`config.mk`:
```
export PLATFORM = asap7
export DESIGN_NAME = vending_sequencer
export DESIGN_NICKNAME = d
export VERILOG_FILES = /design/src/rtl/vending_pkg.sv /design/src/rtl/button_debounce.sv /design/src/rtl/vending_sequencer.sv
export SDC_FILE = /design/constraint.sdc
export NUM_CORES = 1
export LEC_CHECK = 0
export BUFFER_PORTS_ARGS = -buffer_cell BUFx3_ASAP7_75t_R
export CAP_MARGIN = 15
export CORE_MARGIN = 1
export CORE_UTILIZATION = 57
export CORNER = TC
export DETAILED_ROUTE_END_ITERATION = 8
export PLACE_DENSITY = 0.85
export SLEW_MARGIN = 20
export SYNTH_ARGS = -nofsm -noshare
export SYNTH_HDL_FRONTEND = slang
export SYNTH_SLANG_ARGS = --single-unit
```
`constraint.sdc`:
```
# times in ps, capacitances in fF
create_clock -name clk -period 357 [get_ports clk]
set_input_delay 0 -clock clk [delete_from_list [all_inputs] [get_ports clk]]
set_output_delay 0 -clock clk [all_outputs]
set_load 3 [all_outputs]
```
`src/rtl/vending_pkg.sv`:
```
// Shared definitions for the vending sequencer: state encoding (doubles as
// the display state_code) and the valid product-selection range.
package vending_pkg;

  typedef enum logic [3:0] {
    ST_IDLE     = 4'd0,
    ST_CREDIT   = 4'd1,
    ST_DISPENSE = 4'd2,
    ST_CHANGE   = 4'd3,
    ST_DONE     = 4'd4,
    ST_ERROR    = 4'd14
  } state_e;

  localparam logic [2:0] SEL_MIN = 3'd1;
  localparam logic [2:0] SEL_MAX = 3'd6;

  // True when the selection addresses a real product slot.
  function automatic logic sel_in_range(input logic [2:0] s);
    return (s >= SEL_MIN) && (s <= SEL_MAX);
  endfunction

endpackage

```
`src/rtl/button_debounce.sv`:
```
// Advance-button conditioner: 2-flop synchronizer, stability counter that
// only accepts a new level after DEBOUNCE_CYCLES consecutive differing
// samples, and a one-cycle pulse on each accepted 0->1 transition.
module button_debounce #(
  parameter int DEBOUNCE_CYCLES = 4
) (
  input  logic clk,
  input  logic rst,
  input  logic btn_i,
  output logic pulse_o
);

  localparam int CW = (DEBOUNCE_CYCLES > 1) ? $clog2(DEBOUNCE_CYCLES) : 1;
  localparam logic [CW-1:0] CNT_LAST = CW'(DEBOUNCE_CYCLES - 1);

  logic          sync1_q, sync2_q;
  logic          level_q, level_d;
  logic          pulse_q, pulse_d;
  logic [CW-1:0] cnt_q, cnt_d;

  // Stability tracking: count samples that disagree with the accepted level;
  // any agreeing sample restarts the count, so bounces never accumulate.
  always_comb begin
    level_d = level_q;
    cnt_d   = '0;
    pulse_d = 1'b0;
    if (sync2_q != level_q) begin
      if (cnt_q == CNT_LAST) begin
        level_d = sync2_q;
        pulse_d = sync2_q;
      end else begin
        cnt_d = cnt_q + CW'(1);
      end
    end
  end

  // Synchronizer and debounce state registers.
  always_ff @(posedge clk) begin
    if (rst) begin
      sync1_q <= 1'b0;
      sync2_q <= 1'b0;
      level_q <= 1'b0;
      pulse_q <= 1'b0;
      cnt_q   <= '0;
    end else begin
      sync1_q <= btn_i;
      sync2_q <= sync1_q;
      level_q <= level_d;
      pulse_q <= pulse_d;
      cnt_q   <= cnt_d;
    end
  end

  assign pulse_o = pulse_q;

endmodule

```
`src/rtl/vending_sequencer.sv`:
```
// Vending controller: debounced advance, registered credit check and a
// timed IDLE/CREDIT/DISPENSE/CHANGE/DONE/ERROR sequence. All outputs are
// registered from next-state so they line up with state_code.
module vending_sequencer
  import vending_pkg::*;
#(
  parameter logic [3:0] PRICE           = 4'd3,
  parameter int         DEBOUNCE_CYCLES = 4,
  parameter int         DISPENSE_CYCLES = 8,
  parameter int         CHANGE_CYCLES   = 8,
  parameter int         ERROR_CYCLES    = 8,
  parameter int         TIMEOUT_CYCLES  = 64
) (
  input  logic       clk,
  input  logic       rst,
  input  logic [3:0] credit_in,
  input  logic       avance,
  input  logic [2:0] sel,
  output logic [3:0] state_code,
  output logic       credit_ok,
  output logic       dispense,
  output logic [2:0] product,
  output logic [3:0] change,
  output logic       busy,
  output logic       insufficient
);

  localparam int MAX_DC  = (DISPENSE_CYCLES > CHANGE_CYCLES) ? DISPENSE_CYCLES : CHANGE_CYCLES;
  localparam int MAX_ET  = (ERROR_CYCLES > TIMEOUT_CYCLES) ? ERROR_CYCLES : TIMEOUT_CYCLES;
  localparam int MAX_CYC = (MAX_DC > MAX_ET) ? MAX_DC : MAX_ET;
  localparam int TW      = (MAX_CYC > 1) ? $clog2(MAX_CYC) : 1;

  // The timer counts N-1 down to 0, so a state lasts exactly N cycles and
  // the largest count fits in clog2(N) bits.
  localparam logic [TW-1:0] TIMEOUT_LOAD  = TW'(TIMEOUT_CYCLES - 1);
  localparam logic [TW-1:0] DISPENSE_LOAD = TW'(DISPENSE_CYCLES - 1);
  localparam logic [TW-1:0] CHANGE_LOAD   = TW'(CHANGE_CYCLES - 1);
  localparam logic [TW-1:0] ERROR_LOAD    = TW'(ERROR_CYCLES - 1);

  state_e        state_q, state_d;
  logic [TW-1:0] timer_q, timer_d;
  logic [3:0]    cred_q, cred_d;
  logic [2:0]    sel_lat_q, sel_lat_d;
  logic          credit_ok_q;
  logic          dispense_q, dispense_d;
  logic [2:0]    product_q, product_d;
  logic [3:0]    change_q, change_d;
  logic          busy_q, busy_d;
  logic          insuff_q, insuff_d;
  logic          adv_pulse;

  button_debounce #(
    .DEBOUNCE_CYCLES(DEBOUNCE_CYCLES)
  ) u_debounce (
    .clk    (clk),
    .rst    (rst),
    .btn_i  (avance),
    .pulse_o(adv_pulse)
  );

  // Next-state, timer, latches and next-output decode.
  always_comb begin
    state_d   = state_q;
    timer_d   = (timer_q != '0) ? timer_q - TW'(1) : '0;
    cred_d    = cred_q;
    sel_lat_d = sel_lat_q;
    insuff_d  = 1'b0;

    case (state_q)
      ST_IDLE: begin
        if (credit_in != 4'd0) begin
          state_d = ST_CREDIT;
          timer_d = TIMEOUT_LOAD;
        end
      end
      ST_CREDIT: begin
        if (credit_in == 4'd0) begin
          state_d = ST_IDLE;
        end else if (adv_pulse) begin
          if (credit_in >= PRICE) begin
            if (sel_in_range(sel)) begin
              state_d   = ST_DISPENSE;
              timer_d   = DISPENSE_LOAD;
              cred_d    = credit_in;
              sel_lat_d = sel;
            end else begin
              state_d = ST_ERROR;
              timer_d = ERROR_LOAD;
            end
          end else begin
            insuff_d = 1'b1;
            timer_d  = TIMEOUT_LOAD;
          end
        end else if (timer_q == '0) begin
          state_d = ST_IDLE;
        end
      end
      ST_DISPENSE: begin
        if (timer_q == '0) begin
          if (cred_q > PRICE) begin
            state_d = ST_CHANGE;
            timer_d = CHANGE_LOAD;
          end else begin
            state_d = ST_DONE;
          end
        end
      end
      ST_CHANGE: begin
        if (timer_q == '0) begin
          state_d = ST_DONE;
        end
      end
      ST_DONE: begin
        if (credit_in == 4'd0) begin
          state_d = ST_IDLE;
        end
      end
      ST_ERROR: begin
        if (timer_q == '0) begin
          if (credit_in == 4'd0) begin
            state_d = ST_IDLE;
          end else begin
            state_d = ST_CREDIT;
            timer_d = TIMEOUT_LOAD;
          end
        end
      end
      default: begin
        state_d = ST_IDLE;
      end
    endcase

    dispense_d = (state_d == ST_DISPENSE);
    product_d  = dispense_d ? sel_lat_d : 3'd0;
    // CHANGE is only entered with latched credit above PRICE, so no underflow.
    change_d   = (state_d == ST_CHANGE) ? (cred_d - PRICE) : 4'd0;
    busy_d     = (state_d == ST_DISPENSE) || (state_d == ST_CHANGE) || (state_d == ST_ERROR);
  end

  // State, timer, latched selection and registered outputs.
  always_ff @(posedge clk) begin
    if (rst) begin
      state_q     <= ST_IDLE;
      timer_q     <= '0;
      cred_q      <= 4'd0;
      sel_lat_q   <= 3'd0;
      credit_ok_q <= 1'b0;
      dispense_q  <= 1'b0;
      product_q   <= 3'd0;
      change_q    <= 4'd0;
      busy_q      <= 1'b0;
      insuff_q    <= 1'b0;
    end else begin
      state_q     <= state_d;
      timer_q     <= timer_d;
      cred_q      <= cred_d;
      sel_lat_q   <= sel_lat_d;
      credit_ok_q <= (credit_in >= PRICE);
      dispense_q  <= dispense_d;
      product_q   <= product_d;
      change_q    <= change_d;
      busy_q      <= busy_d;
      insuff_q    <= insuff_d;
    end
  end

  assign state_code   = state_q;
  assign credit_ok    = credit_ok_q;
  assign dispense     = dispense_q;
  assign product      = product_q;
  assign change       = change_q;
  assign busy         = busy_q;
  assign insufficient = insuff_q;

endmodule

```
==> qor.tcl, run 1 <==
set qor(grt_first_pass_wirelength_microns) 767
set qor(num_vias) 1817
set qor(post_synth_instance_area_sq_um) 24.8
set qor(postRouteWirelength_microns) 450
set qor(worstMarginPinSlew_ps) 87.3
set qor(power.internal_uw) 157
set qor(core-area_sq_um) 42.3
set qor(grt_setup_unrepaired) {no}
set qor(category_of_the_most_critical_setup_path) {reg2reg}
set qor(cp.required_ps) 398
set qor(finalSetupViolCount) 0
set qor(layout_min_cycle_time_ps) 294
set qor(worstPathMaxFanout) 11
set qor(power.density_nw_per_um2) 7360
set qor(dieArea_sq_um) 73.9
set qor(r2r_start) {state_code[3]$_SDFF_PP0_}
set qor(timing.final.max_slew_violations) 0
set qor(area_growth_from_synthesis_to_layout_pct) 18.5
set qor(finClkSkew_ps) 4.47
set qor(m4_length_microns) 45
set qor(finished_cell_area_sq_um) 29.4
set qor(syn-num-nets) 197
set qor(worstHoldPathType) {in2reg}
set qor(rows) 24
set qor(initial_core_util) 0.586
set qor(final-hold-violation-count) 0
set qor(cp_data_arrival_time_ps) 334
set qor(routed-wl-m3_microns) 227
set qor(numClockSinks) 33
set qor(ff2ff_setup_slack_ps) 63
set qor(clock_pin_slew_worst_setup_and_hold_paths_ps) 33
set qor(totalPowerFinal_uw) 216
set qor(drv_cap) 0
set qor(postCtsSetupRepairBufs) 0
set qor(final-instance-count-excl-fill) 275
set qor(cts-resized-gates) 0
set qor(sequentialPowerShare) 0.535
set qor(outcome) {finished clean}
set qor(endpoint_of_the_most_critical_register_to_register_path) {product[2]$_SDFF_PP0_}
set qor(grt_pass1_vias) 1758
set qor(insertion_delay_ps) 52
set qor(async_flop_share) 0
set qor(power.share.combinational) 0.159
set qor(period_share) 0.823
set qor(worstHoldStart) {sel[2]}
set qor(final_setup_tns_ps) 0
set qor(placement.io_buffers) 24
set qor(min_path_cells) 4
set qor(die_w_microns) 8.60
set qor(static-leakage-power_uw) 0.0270
set qor(postSynthRegisterBits) 33
set qor(global_route.overflow_total) 0
set qor(cts.root.buffer_cell) {BUFx2_ASAP7_75t_R}
set qor(grt_start_max_net_pins) 15
set qor(route.antenna.remaining_nets) 0
set qor(power.switching_uw) 59.4
set qor(gp_routability_congestion) 0.523
set qor(synth_top_flop_cell) {DFFHQNx1_ASAP7_75t_R}
set qor(nets) 236
set qor(die-height_microns) 8.60
set qor(cts_hold_repair.buffers) 17
set qor(critPathCapture) {product[2]$_SDFF_PP0_}
set qor(cts_htree_levels) 2
set qor(clock.fmax_mhz) 3400
set qor(rr_worst_depth) 5
set qor(detailedPlace.worstSlack_ps) 67.4
set qor(drcViolationCount) 0
set qor(worstSetupStartpointType) {flop}
set qor(synth.yosys.warnings) 1
set qor(placement.cell_area_sq_um) 27.4
set qor(final_layout_size_suffix_gt1_frac) 0.401
set qor(syn_area_per_cell_sq_um) 0.133
set qor(drt_pass1_iterations) 2
set qor(number_of_buffers_on_the_longest_clock_path) 2
set qor(swShare) 0.274
set qor(antenna_cells_inserted) 0
set qor(groute.usage.overall) 0.0793
set qor(route.layer.m2.wl_microns) 156
set qor(wl_per_cell_microns) 1.64
set qor(cts-buffers-inserted) 5
set qor(number_of_placed_instances_with_taps_included) 250
set qor(dr.first_iter.drc_count) 30
set qor(cts_tree) {done}
set qor(portion_of_the_post_synthesis_area_used_by_sequential_elements) 0.388
set qor(crit_start) {state_code[3]$_SDFF_PP0_}
set qor(power_share_of_the_clock_group) 0.306
set qor(post-route-worst-setup-slack_ps) 63.2
set qor(synth.distinct_cells) 36
set qor(place.detailed.hpwl_microns) 330
set qor(number_of_i_o_pins) 25
set qor(fillers) 206
set qor(cells_after_synthesis) 187
set qor(crit_path_end_kind) {flop}
set qor(slew_headroom) 0.727
set qor(avgViaCountPerCell) 6.61
set qor(vdd_drop_max_v) 0.00245
-- metal layers --
| metal | share of wire | GRT usage | up-vias |
|---|---|---|---|
| M7 | 0 | 0 | - |
| M6 | 0 | 0 | 0 |
| M5 | 0.044 | 0.0345 | 0 |
| M4 | 0.10 | 0.0318 | 26 |
| M3 | 0.50 | 0.160 | 121 |
| M2 | 0.35 | 0.158 | 947 |
| M1 | - | - | 723 |
-- flip-flops by register name, summed over array words and instances (netlist names) --
name                count
timer_q                 6
dispense                1
cred_q                  4
u_debounce.cnt_q        2
u_debounce.sync2_q      1
change                  4
insufficient            1
sel_lat_q               3
credit_ok               1
u_debounce.sync1_q      1
product                 3
busy                    1
u_debounce.level_q      1
state_code              3
u_debounce.pulse_o      1
-- per-stage QoR --
step                      hold slack, ps   util
after floorplan                     6.05      -
after global placement              21.3  0.648
after detailed placement            21.6  0.648
after CTS                          0.361  0.694
after global routing               0.906  0.694
final                               3.47  0.694
-- synth_stat cells (all sizes together) (3+ instances only) --
| cell type | n | share of area |
|---|---|---|
| AND2 | 17 | 0.062 |
| AND3 | 13 | 0.051 |
| AND4 | 8 | 0.035 |
| AO21 | 10 | 0.035 |
| AO221 | 3 | 0.018 |
| AOI21 | 11 | 0.052 |
| BUF | 9 | 0.035 |
| DFFHQN | 33 | 0.39 |
| INV | 21 | 0.038 |
| NAND2 | 20 | 0.071 |
| NOR2 | 5 | 0.018 |
| OA211 | 6 | 0.028 |
| OAI21 | 3 | 0.014 |
| OR3 | 5 | 0.018 |
| XOR2 | 4 | 0.026 |
-- worst min-delay path by stage --
stage / endpoint / slack, ps
after detailed placement: u_debounce.sync1_q$_SDFF_PP0_ / 22
final: sel_lat_q[2]$_SDFF_PP0_ / 3
after floorplan: u_debounce.sync1_q$_SDFF_PP0_ / 6
after global routing: cred_q[1]$_SDFF_PP0_ / 0.9
after global placement: u_debounce.sync1_q$_SDFF_PP0_ / 21
after CTS: cred_q[1]$_SDFF_PP0_ / 0.4
-- critical path, cell delays in order, from the launching register on --
cell and delay, ps:
DFFHQNx1_ASAP7_75t_R 81, AND3x1_ASAP7_75t_R 37, AND2x2_ASAP7_75t_R 40, NAND2x1_ASAP7_75t_R 53, OR2x2_ASAP7_75t_R 37, AND4x2_ASAP7_75t_R 33
-- kinds of logic (layout without fill, tap and decap cells) --
| kind of cell | Yosys count | in the layout | share of synthesized area |
|---|---|---|---|
| compound gates | 44 | 44 | 0.218 |
| buf+inv | 30 | 70 | 0.0729 |
| flops | 33 | 33 | 0.388 |
| simple gates | 75 | 75 | 0.289 |
| xor+xnor | 5 | 5 | 0.0323 |
-- cell type report --
type | instances | area (sq um) | share of cell area
well taps | 48 | 1.40 | 0.0476
repair buffers | 41 | 3.34 | 0.114
multi-input cells | 124 | 13.4 | 0.455
clock inverters | 2 | 0.146 | 0.00496
flip-flops and latches | 33 | 9.62 | 0.327
inverters | 21 | 0.948 | 0.0322
clock buffers | 6 | 0.569 | 0.0193
-- cells in the final DEF (no fill, tap or decap), types with 6 or more instances in the layout --
cell	instances
INVx1_ASAP7_75t_R	19
AO21x1_ASAP7_75t_R	10
OA211x2_ASAP7_75t_R	6
AOI21x1_ASAP7_75t_R	11
NAND2x1_ASAP7_75t_R	20
BUFx2_ASAP7_75t_R	22
AND3x1_ASAP7_75t_R	12
DFFHQNx1_ASAP7_75t_R	33
AND2x2_ASAP7_75t_R	16
BUFx3_ASAP7_75t_R	24
-- power groups by stage --
| stage | Sequential, uW | Combinational [uW] | Clock [uW] |
|---|---|---|---|
| floorplan | 120 | 25.9 | 0 |
| CTS | 116 | 34.2 | 67.1 |
| finish | 116 | 34.3 | 66.3 |
| detailed placement | 120 | 31.0 | 0 |
| global placement | 120 | 30.5 | 0 |
| global route | 116 | 35.7 | 69.8 |
Note: power is estimated with default switching activity, not from simulation.
==> inputs of run 2 (changes only) <==
CORE_UTILIZATION = 52   (was 57)
PLACE_DENSITY = 0.82   (was 0.85)
clock period = 260 ps   (was 357 ps; I/O delays follow)
==> run 2 against run 1 <==
Effect of this change:
- the flow now finishes with violations (setup timing)
- non-clock buffer count up 24
- clock power up 25%
- combinational power up 58%
- design area grew 7.4%
- sequential power up 35%
- core utilization decreased by 1.2 points
- clock-buffer cell count is 1 higher
- sequential share of layout area is 2.3 points lower
- fmax is 13% higher
- global-route usage is 0.56 points lower
- clock skew increased by 0.85 ps
- worst setup slack worse by 64 ps
- critical path type unchanged
==> qor.tcl, run 2 (same netlist as run 1, synthesis figures left out) <==
set qor(cp_data_arrival_time_ps) 300
set qor(critical-path-top-delay-family) {simple AND/OR/NAND/NOR gates}
set qor(crit_path_end_kind) {flop}
set qor(regMostFlops) {timer_q}
set qor(final_layout_size_suffix_gt1_frac) 0.458
set qor(worst-path-buf-inv) 2
set qor(layout.cells.most_common_list) {45 x BUFx3_ASAP7_75t_R, 33 x DFFHQNx1_ASAP7_75t_R, 24 x BUFx2_ASAP7_75t_R}
set qor(cts_htree_levels) 2
set qor(power.density_nw_per_um2) 9320
set qor(layout.cells.most_common) {BUFx3_ASAP7_75t_R}
set qor(post-route-worst-setup-slack_ps) -0.654
set qor(postRouteWirelength_microns) 445
set qor(worstMarginPinSlew_ps) 90.5
set qor(finalSetupViolCount) 2
set qor(grt_setup_unrepaired) {yes}
set qor(final-hold-violation-count) 0
set qor(outcome) {finished, violations left}
set qor(dr.first_iter.drc_count) 43
set qor(initial_core_util) 0.536
set qor(violated_checks) {setup timing}
set qor(grt_first_pass_wirelength_microns) 740
set qor(avgViaCountPerCell) 6.22
set qor(number_of_placed_instances_with_taps_included) 272
set qor(die_w_microns) 8.91
set qor(slew_headroom) 0.717
set qor(layout.area.seq_sq_um) 9.62
set qor(finClkSkew_ps) 5.32
set qor(cp.required_ps) 299
set qor(core-area_sq_um) 46.3
set qor(endpoint_of_the_most_critical_register_to_register_path) {product[2]$_SDFF_PP0_}
set qor(vdd_drop_max_v) 0.00239
set qor(category_of_the_most_critical_setup_path) {reg2reg}
set qor(worstPathMaxFanout) 4
set qor(rows) 25
set qor(clock_pin_slew_worst_setup_and_hold_paths_ps) 32
set qor(layout_min_cycle_time_ps) 261
set qor(r2r_start) {state_code[3]$_SDFF_PP0_}
set qor(die-height_microns) 8.91
set qor(worstHoldPathType) {in2reg}
set qor(static-leakage-power_uw) 0.0315
set qor(drcViolationCount) 0
set qor(timing.final.max_slew_violations) 0
set qor(groute.usage.overall) 0.0738
set qor(worstHoldStart) {sel[2]}
set qor(num_vias) 1872
set qor(worst_path_max_delay_cell) {DFFHQNx1_ASAP7_75t_R}
set qor(clock.fmax_mhz) 3840
set qor(placement.io_buffers) 24
set qor(multiInputGateArea_sq_um) 13.4
set qor(min_path_cells) 4
set qor(path_cells) {BUFx6f, INVx3, OR5x1, AO221x1, AOI221x1, AND4x2}
set qor(worst_hold_path.endpoint) {sel_lat_q[2]$_SDFF_PP0_}
set qor(gp_routability_congestion) 0.515
set qor(wl_per_cell_microns) 1.48
set qor(number_of_i_o_pins) 25
set qor(cts-buffers-inserted) 5
set qor(largest_register_ff_count) 6
set qor(drv_cap) 0
set qor(critical_path.max_stage_delay_ps) 68
set qor(final_setup_tns_ps) -0.974
set qor(dieArea_sq_um) 79.3
set qor(global_route.overflow_total) 0
set qor(grt_start_max_net_pins) 15
set qor(period_share) 1.00
set qor(grt_pass1_vias) 1769
set qor(numClockSinks) 33
set qor(worstSetupStartpointType) {flop}
set qor(nets) 260
set qor(final-instance-count-excl-fill) 301
set qor(insertion_delay_ps) 52
set qor(number_of_buffers_on_the_longest_clock_path) 2
set qor(route.antenna.remaining_nets) 0
set qor(ff2ff_setup_slack_ps) -0.7
set qor(antenna_cells_inserted) 0
set qor(fillers) 234
set qor(cts_tree) {done}
set qor(drt_pass1_iterations) 2
set qor(place.detailed.hpwl_microns) 323
set qor(cts.root.buffer_cell) {BUFx2_ASAP7_75t_R}
set qor(area_growth_from_synthesis_to_layout_pct) 27.3
set qor(rr_worst_depth) 6
==> run 2: worst max-delay path by stage <==
stage	start	slack, ps	endpoint	depth (start not counted)
after floorplan	cred_q[2]$_SDFF_PP0_	0.3	product[0]$_SDFF_PP0_	5
after global placement	state_code[3]$_SDFF_PP0_	6	product[0]$_SDFF_PP0_	6
after detailed placement	state_code[3]$_SDFF_PP0_	2	product[0]$_SDFF_PP0_	6
after CTS	state_code[3]$_SDFF_PP0_	2	product[0]$_SDFF_PP0_	6
after global routing	state_code[3]$_SDFF_PP0_	-6	product[2]$_SDFF_PP0_	6
final	state_code[3]$_SDFF_PP0_	-0.7	product[2]$_SDFF_PP0_	6
==> run 2: layer usage <==
| metal | global-route usage | vias up | share of wire | routed length, microns |
|---|---|---|---|---|
| M7 | 0 | - | 0 | 0 |
| M6 | 0 | 0 | 0 | 0 |
| M5 | 0.0187 | 0 | 0.025 | 11 |
| M4 | 0.0357 | 16 | 0.083 | 37 |
| M3 | 0.153 | 84 | 0.50 | 223 |
| M2 | 0.151 | 1001 | 0.39 | 173 |
| M1 | - | 771 | - | - |
==> run 2: where the power goes <==
group / internal, uW / switching [uW] / total, uW
registers: 154 / 3.46 / 157
logic: 27.6 / 26.7 / 54.3
clock network: 31.8 / 50.9 / 82.8
==> run 2: through the flow <==
step           utilization  cell area, sq um  hold WS, ps  power (uW)  worst slack (ps)
6_report             0.682              31.6         4.58         294            -0.654
3_3_place_gp         0.634              29.4         21.4         213              5.82
3_5_place_dp         0.634              29.4         21.5         213              1.93
2_1_floorplan            -              24.8         6.05         200             0.250
5_1_grt              0.682              31.6         1.43         302             -5.57
4_1_cts              0.675              31.2         1.12         295              1.52
==> run 2: timing repair <==
action                     in CTS  in global routing
hold endpoints to repair       25                  1
resized for setup               0                  1
setup buffers                   0                  3
hold buffers                   17                  1
setup endpoints to repair       0                  6
==> run 2: worst min-delay path, delay by kind of cell <==
| kind | cells | cell delay [ps] |
|---|---|---|
| buf+inv | 2 | 34 |
| simple gates | 2 | 40 |
==> run 2: layout make-up <==
cell class,instances,share of cell area
Sequential cell,33,0.305
Timing Repair Buffer,65,0.175
Clock inverter,1,0.00231
Inverter,21,0.0305
Tap cell,50,0.0462
Clock buffer,7,0.0175
Multi-Input combinational cell,124,0.423
==> inputs of run 3 (changes only) <==
--- a/config.mk
+++ b/config.mk
@@ -6,10 +6,11 @@
 export NUM_CORES = 1
 export LEC_CHECK = 0
-export BUFFER_PORTS_ARGS = -buffer_cell BUFx3_ASAP7_75t_R
 export CAP_MARGIN = 15
 export CORE_MARGIN = 1
-export CORE_UTILIZATION = 52
+export CORE_UTILIZATION = 56
 export CORNER = TC
 export DETAILED_ROUTE_END_ITERATION = 8
+export DONT_BUFFER_PORTS = 1
+export GPL_TIMING_DRIVEN = 0
 export PLACE_DENSITY = 0.82
 export SLEW_MARGIN = 20
==> constraint.sdc (replaced) <==
# times in ps, capacitances in fF
create_clock -name clk -period 260 [get_ports clk]
set_input_delay 0 -clock clk [delete_from_list [all_inputs] [get_ports clk]]
set_output_delay 0 -clock clk [all_outputs]
set_load 0.5 [all_outputs]
==> run 3 against run 2 <==
Effect of this change:
- critical path depth decreased by 1
- sequential share of layout area increased by 1.6 points
- highest routed layer unchanged
- sequential cell count unchanged
- sequential power about the same
- hold slack got worse by 5.0 ps
- largest cell class unchanged
- clock skew increased by 0.22 ps
- via count decreased by 1.8%
- core utilization increased by 2.0 points
- clock power increased by 28%
- the flow finishes with violations (hold timing, setup timing)
- fmax decreased by 0.49%
==> qor.tcl, run 3 (same netlist as run 1, synthesis figures left out) <==
set qor(finClkSkew_ps) 5.53
set qor(slew_headroom) 0.801
set qor(core-area_sq_um) 42.7
set qor(route.layer.m2.wl_microns) 161
set qor(period_share) 1.01
set qor(path_cells) {AND2x2, OR5x1, AO221x1, AOI221x1, AND4x2}
set qor(area_growth_from_synthesis_to_layout_pct) 20.9
set qor(grt_setup_unrepaired) {yes}
set qor(totalPowerFinal_uw) 316
set qor(category_of_the_most_critical_setup_path) {reg2reg}
set qor(fin_hold_ws_ps) -0.460
set qor(wl_per_cell_microns) 1.69
set qor(groute.usage.overall) 0.0788
set qor(clock_pin_slew_worst_setup_and_hold_paths_ps) 33
set qor(global_route.overflow_total) 0
set qor(worst_path_max_delay_cell) {DFFHQNx1_ASAP7_75t_R}
set qor(worstSetupStartpointType) {flop}
set qor(placement.io_buffers) 0
set qor(cts.root.buffer_cell) {BUFx2_ASAP7_75t_R}
set qor(largest_register_ff_count) 6
set qor(antenna_cells_inserted) 0
set qor(number_of_buffers_on_the_longest_clock_path) 2
set qor(gp_routability_congestion) 0.502
set qor(initial_core_util) 0.581
set qor(timing.final.max_slew_violations) 0
set qor(static-leakage-power_uw) 0.0275
set qor(regMostFlops) {timer_q}
set qor(cts_tree) {done}
set qor(cts-buffers-inserted) 5
set qor(clock.fmax_mhz) 3820
set qor(avgViaCountPerCell) 6.62
set qor(grt_pass1_vias) 1734
set qor(layout.cells.most_common_list) {35 x BUFx2_ASAP7_75t_R, 33 x DFFHQNx1_ASAP7_75t_R, 19 x INVx1_ASAP7_75t_R, 19 x NAND2x1_ASAP7_75t_R, 16 x AND2x2_ASAP7_75t_R}
set qor(postRouteWirelength_microns) 469
set qor(num_vias) 1839
set qor(die-height_microns) 8.65
set qor(insertion_delay_ps) 53
set qor(m4_length_microns) 38
set qor(cp.required_ps) 302
set qor(drcViolationCount) 0
set qor(numClockSinks) 33
set qor(worstMarginPinSlew_ps) 63.7
set qor(dieArea_sq_um) 74.9
set qor(drt_pass1_iterations) 2
set qor(final_layout_size_suffix_gt1_frac) 0.422
set qor(cts_htree_levels) 2
set qor(layout.cells.most_common) {BUFx2_ASAP7_75t_R}
set qor(place.detailed.hpwl_microns) 321
set qor(cp_data_arrival_time_ps) 304
set qor(dr.first_iter.drc_count) 40
set qor(final_setup_tns_ps) -2.44
set qor(nets) 239
set qor(vdd_drop_max_v) 0.00262
set qor(rows) 24
set qor(drv_cap) 0
set qor(final-hold-violation-count) 1
set qor(fillers) 197
set qor(number_of_i_o_pins) 25
set qor(outcome) {finished, violations left}
set qor(critical_path.max_stage_delay_ps) 67
set qor(worstHoldPathType) {in2reg}
set qor(violated_checks) {hold timing, setup timing}
set qor(post-route-worst-setup-slack_ps) -1.93
set qor(crit_path_end_kind) {flop}
set qor(route.antenna.remaining_nets) 0
set qor(detailedPlace.worstSlack_ps) -14.6
set qor(ff2ff_setup_slack_ps) -2
set qor(power.density_nw_per_um2) 10500
set qor(layout_min_cycle_time_ps) 262
set qor(die_w_microns) 8.65
set qor(grt_start_max_net_pins) 11
set qor(finalSetupViolCount) 2
set qor(routed-wl-m3_microns) 249
set qor(worstPathMaxFanout) 4
set qor(grt_first_pass_wirelength_microns) 756
[run 3: cell types whose count changed in the layout (fill, tap and decap cells not counted), sizes merged]
cell | previous run | this run
BUF | 72 | 52
INV | 22 | 21
[run 3: path summary, 6_finish.rpt]
kind,from,end,depth (start not counted)
max,cred_q[3]$_SDFF_PP0_,product[0]$_SDFF_PP0_,5
min,sel[2],state_code[3]$_SDFF_PP0_,4
max reg2reg,cred_q[3]$_SDFF_PP0_,product[0]$_SDFF_PP0_,5
min reg2reg,u_debounce.sync1_q$_SDFF_PP0_,u_debounce.sync2_q$_SDFF_PP0_,1
[run 3: worst max-delay path: cells and delay by family (launching register included)]
family	cells	cell delay [ps]
compound gates	2	65
simple gates	3	118
flops	1	67
[run 3: power by group]
part | internal, uW | leakage (uW) | switching [uW]
registers | 154 | 0.00732 | 4.15
clock network | 55.2 | 0.00102 | 50.7
logic | 26.2 | 0.0191 | 25.8
total | 235 | 0.0275 | 80.6
[run 3: routing by layer]
layer  part of all wire  GRT usage  vias up
M7                    0          0        -
M6                    0          0        0
M5                0.041     0.0331        0
M4                0.081     0.0294       20
M3                 0.53      0.170       99
M2                 0.34      0.149      991
M1                    -          -      729
[run 3: through the flow]
stage	hold slack [ps]	cells	cell area [sq um]	utilization
floorplan	6.05	187	24.8	-
global placement	6.86	235	26.2	0.614
detailed placement	7.05	235	26.2	0.614
CTS	0.00929	272	29.2	0.685
global route	0.624	278	30.0	0.702
finish	-0.460	278	30.0	0.702
[run 3: cell type report]
class | instances | area [sq um] | share of cell area
Timing Repair Buffer | 35 | 2.68 | 0.0895
Sequential cell | 33 | 9.62 | 0.321
Tap cell | 48 | 1.40 | 0.0467
Multi-Input combinational cell | 124 | 13.6 | 0.452
Clock buffer | 8 | 0.846 | 0.0282
Inverter | 21 | 0.948 | 0.0316
Buffer | 9 | 0.919 | 0.0306
[run 3: what timing repair did]
item                                    in CTS  in global routing
setup buffers                                4                  5
resized for setup                            2                  4
hold buffers                                25                  1
endpoints found under the hold margin       31                  1
endpoints found under the setup margin       6                  7
pin swaps                                    1                  6
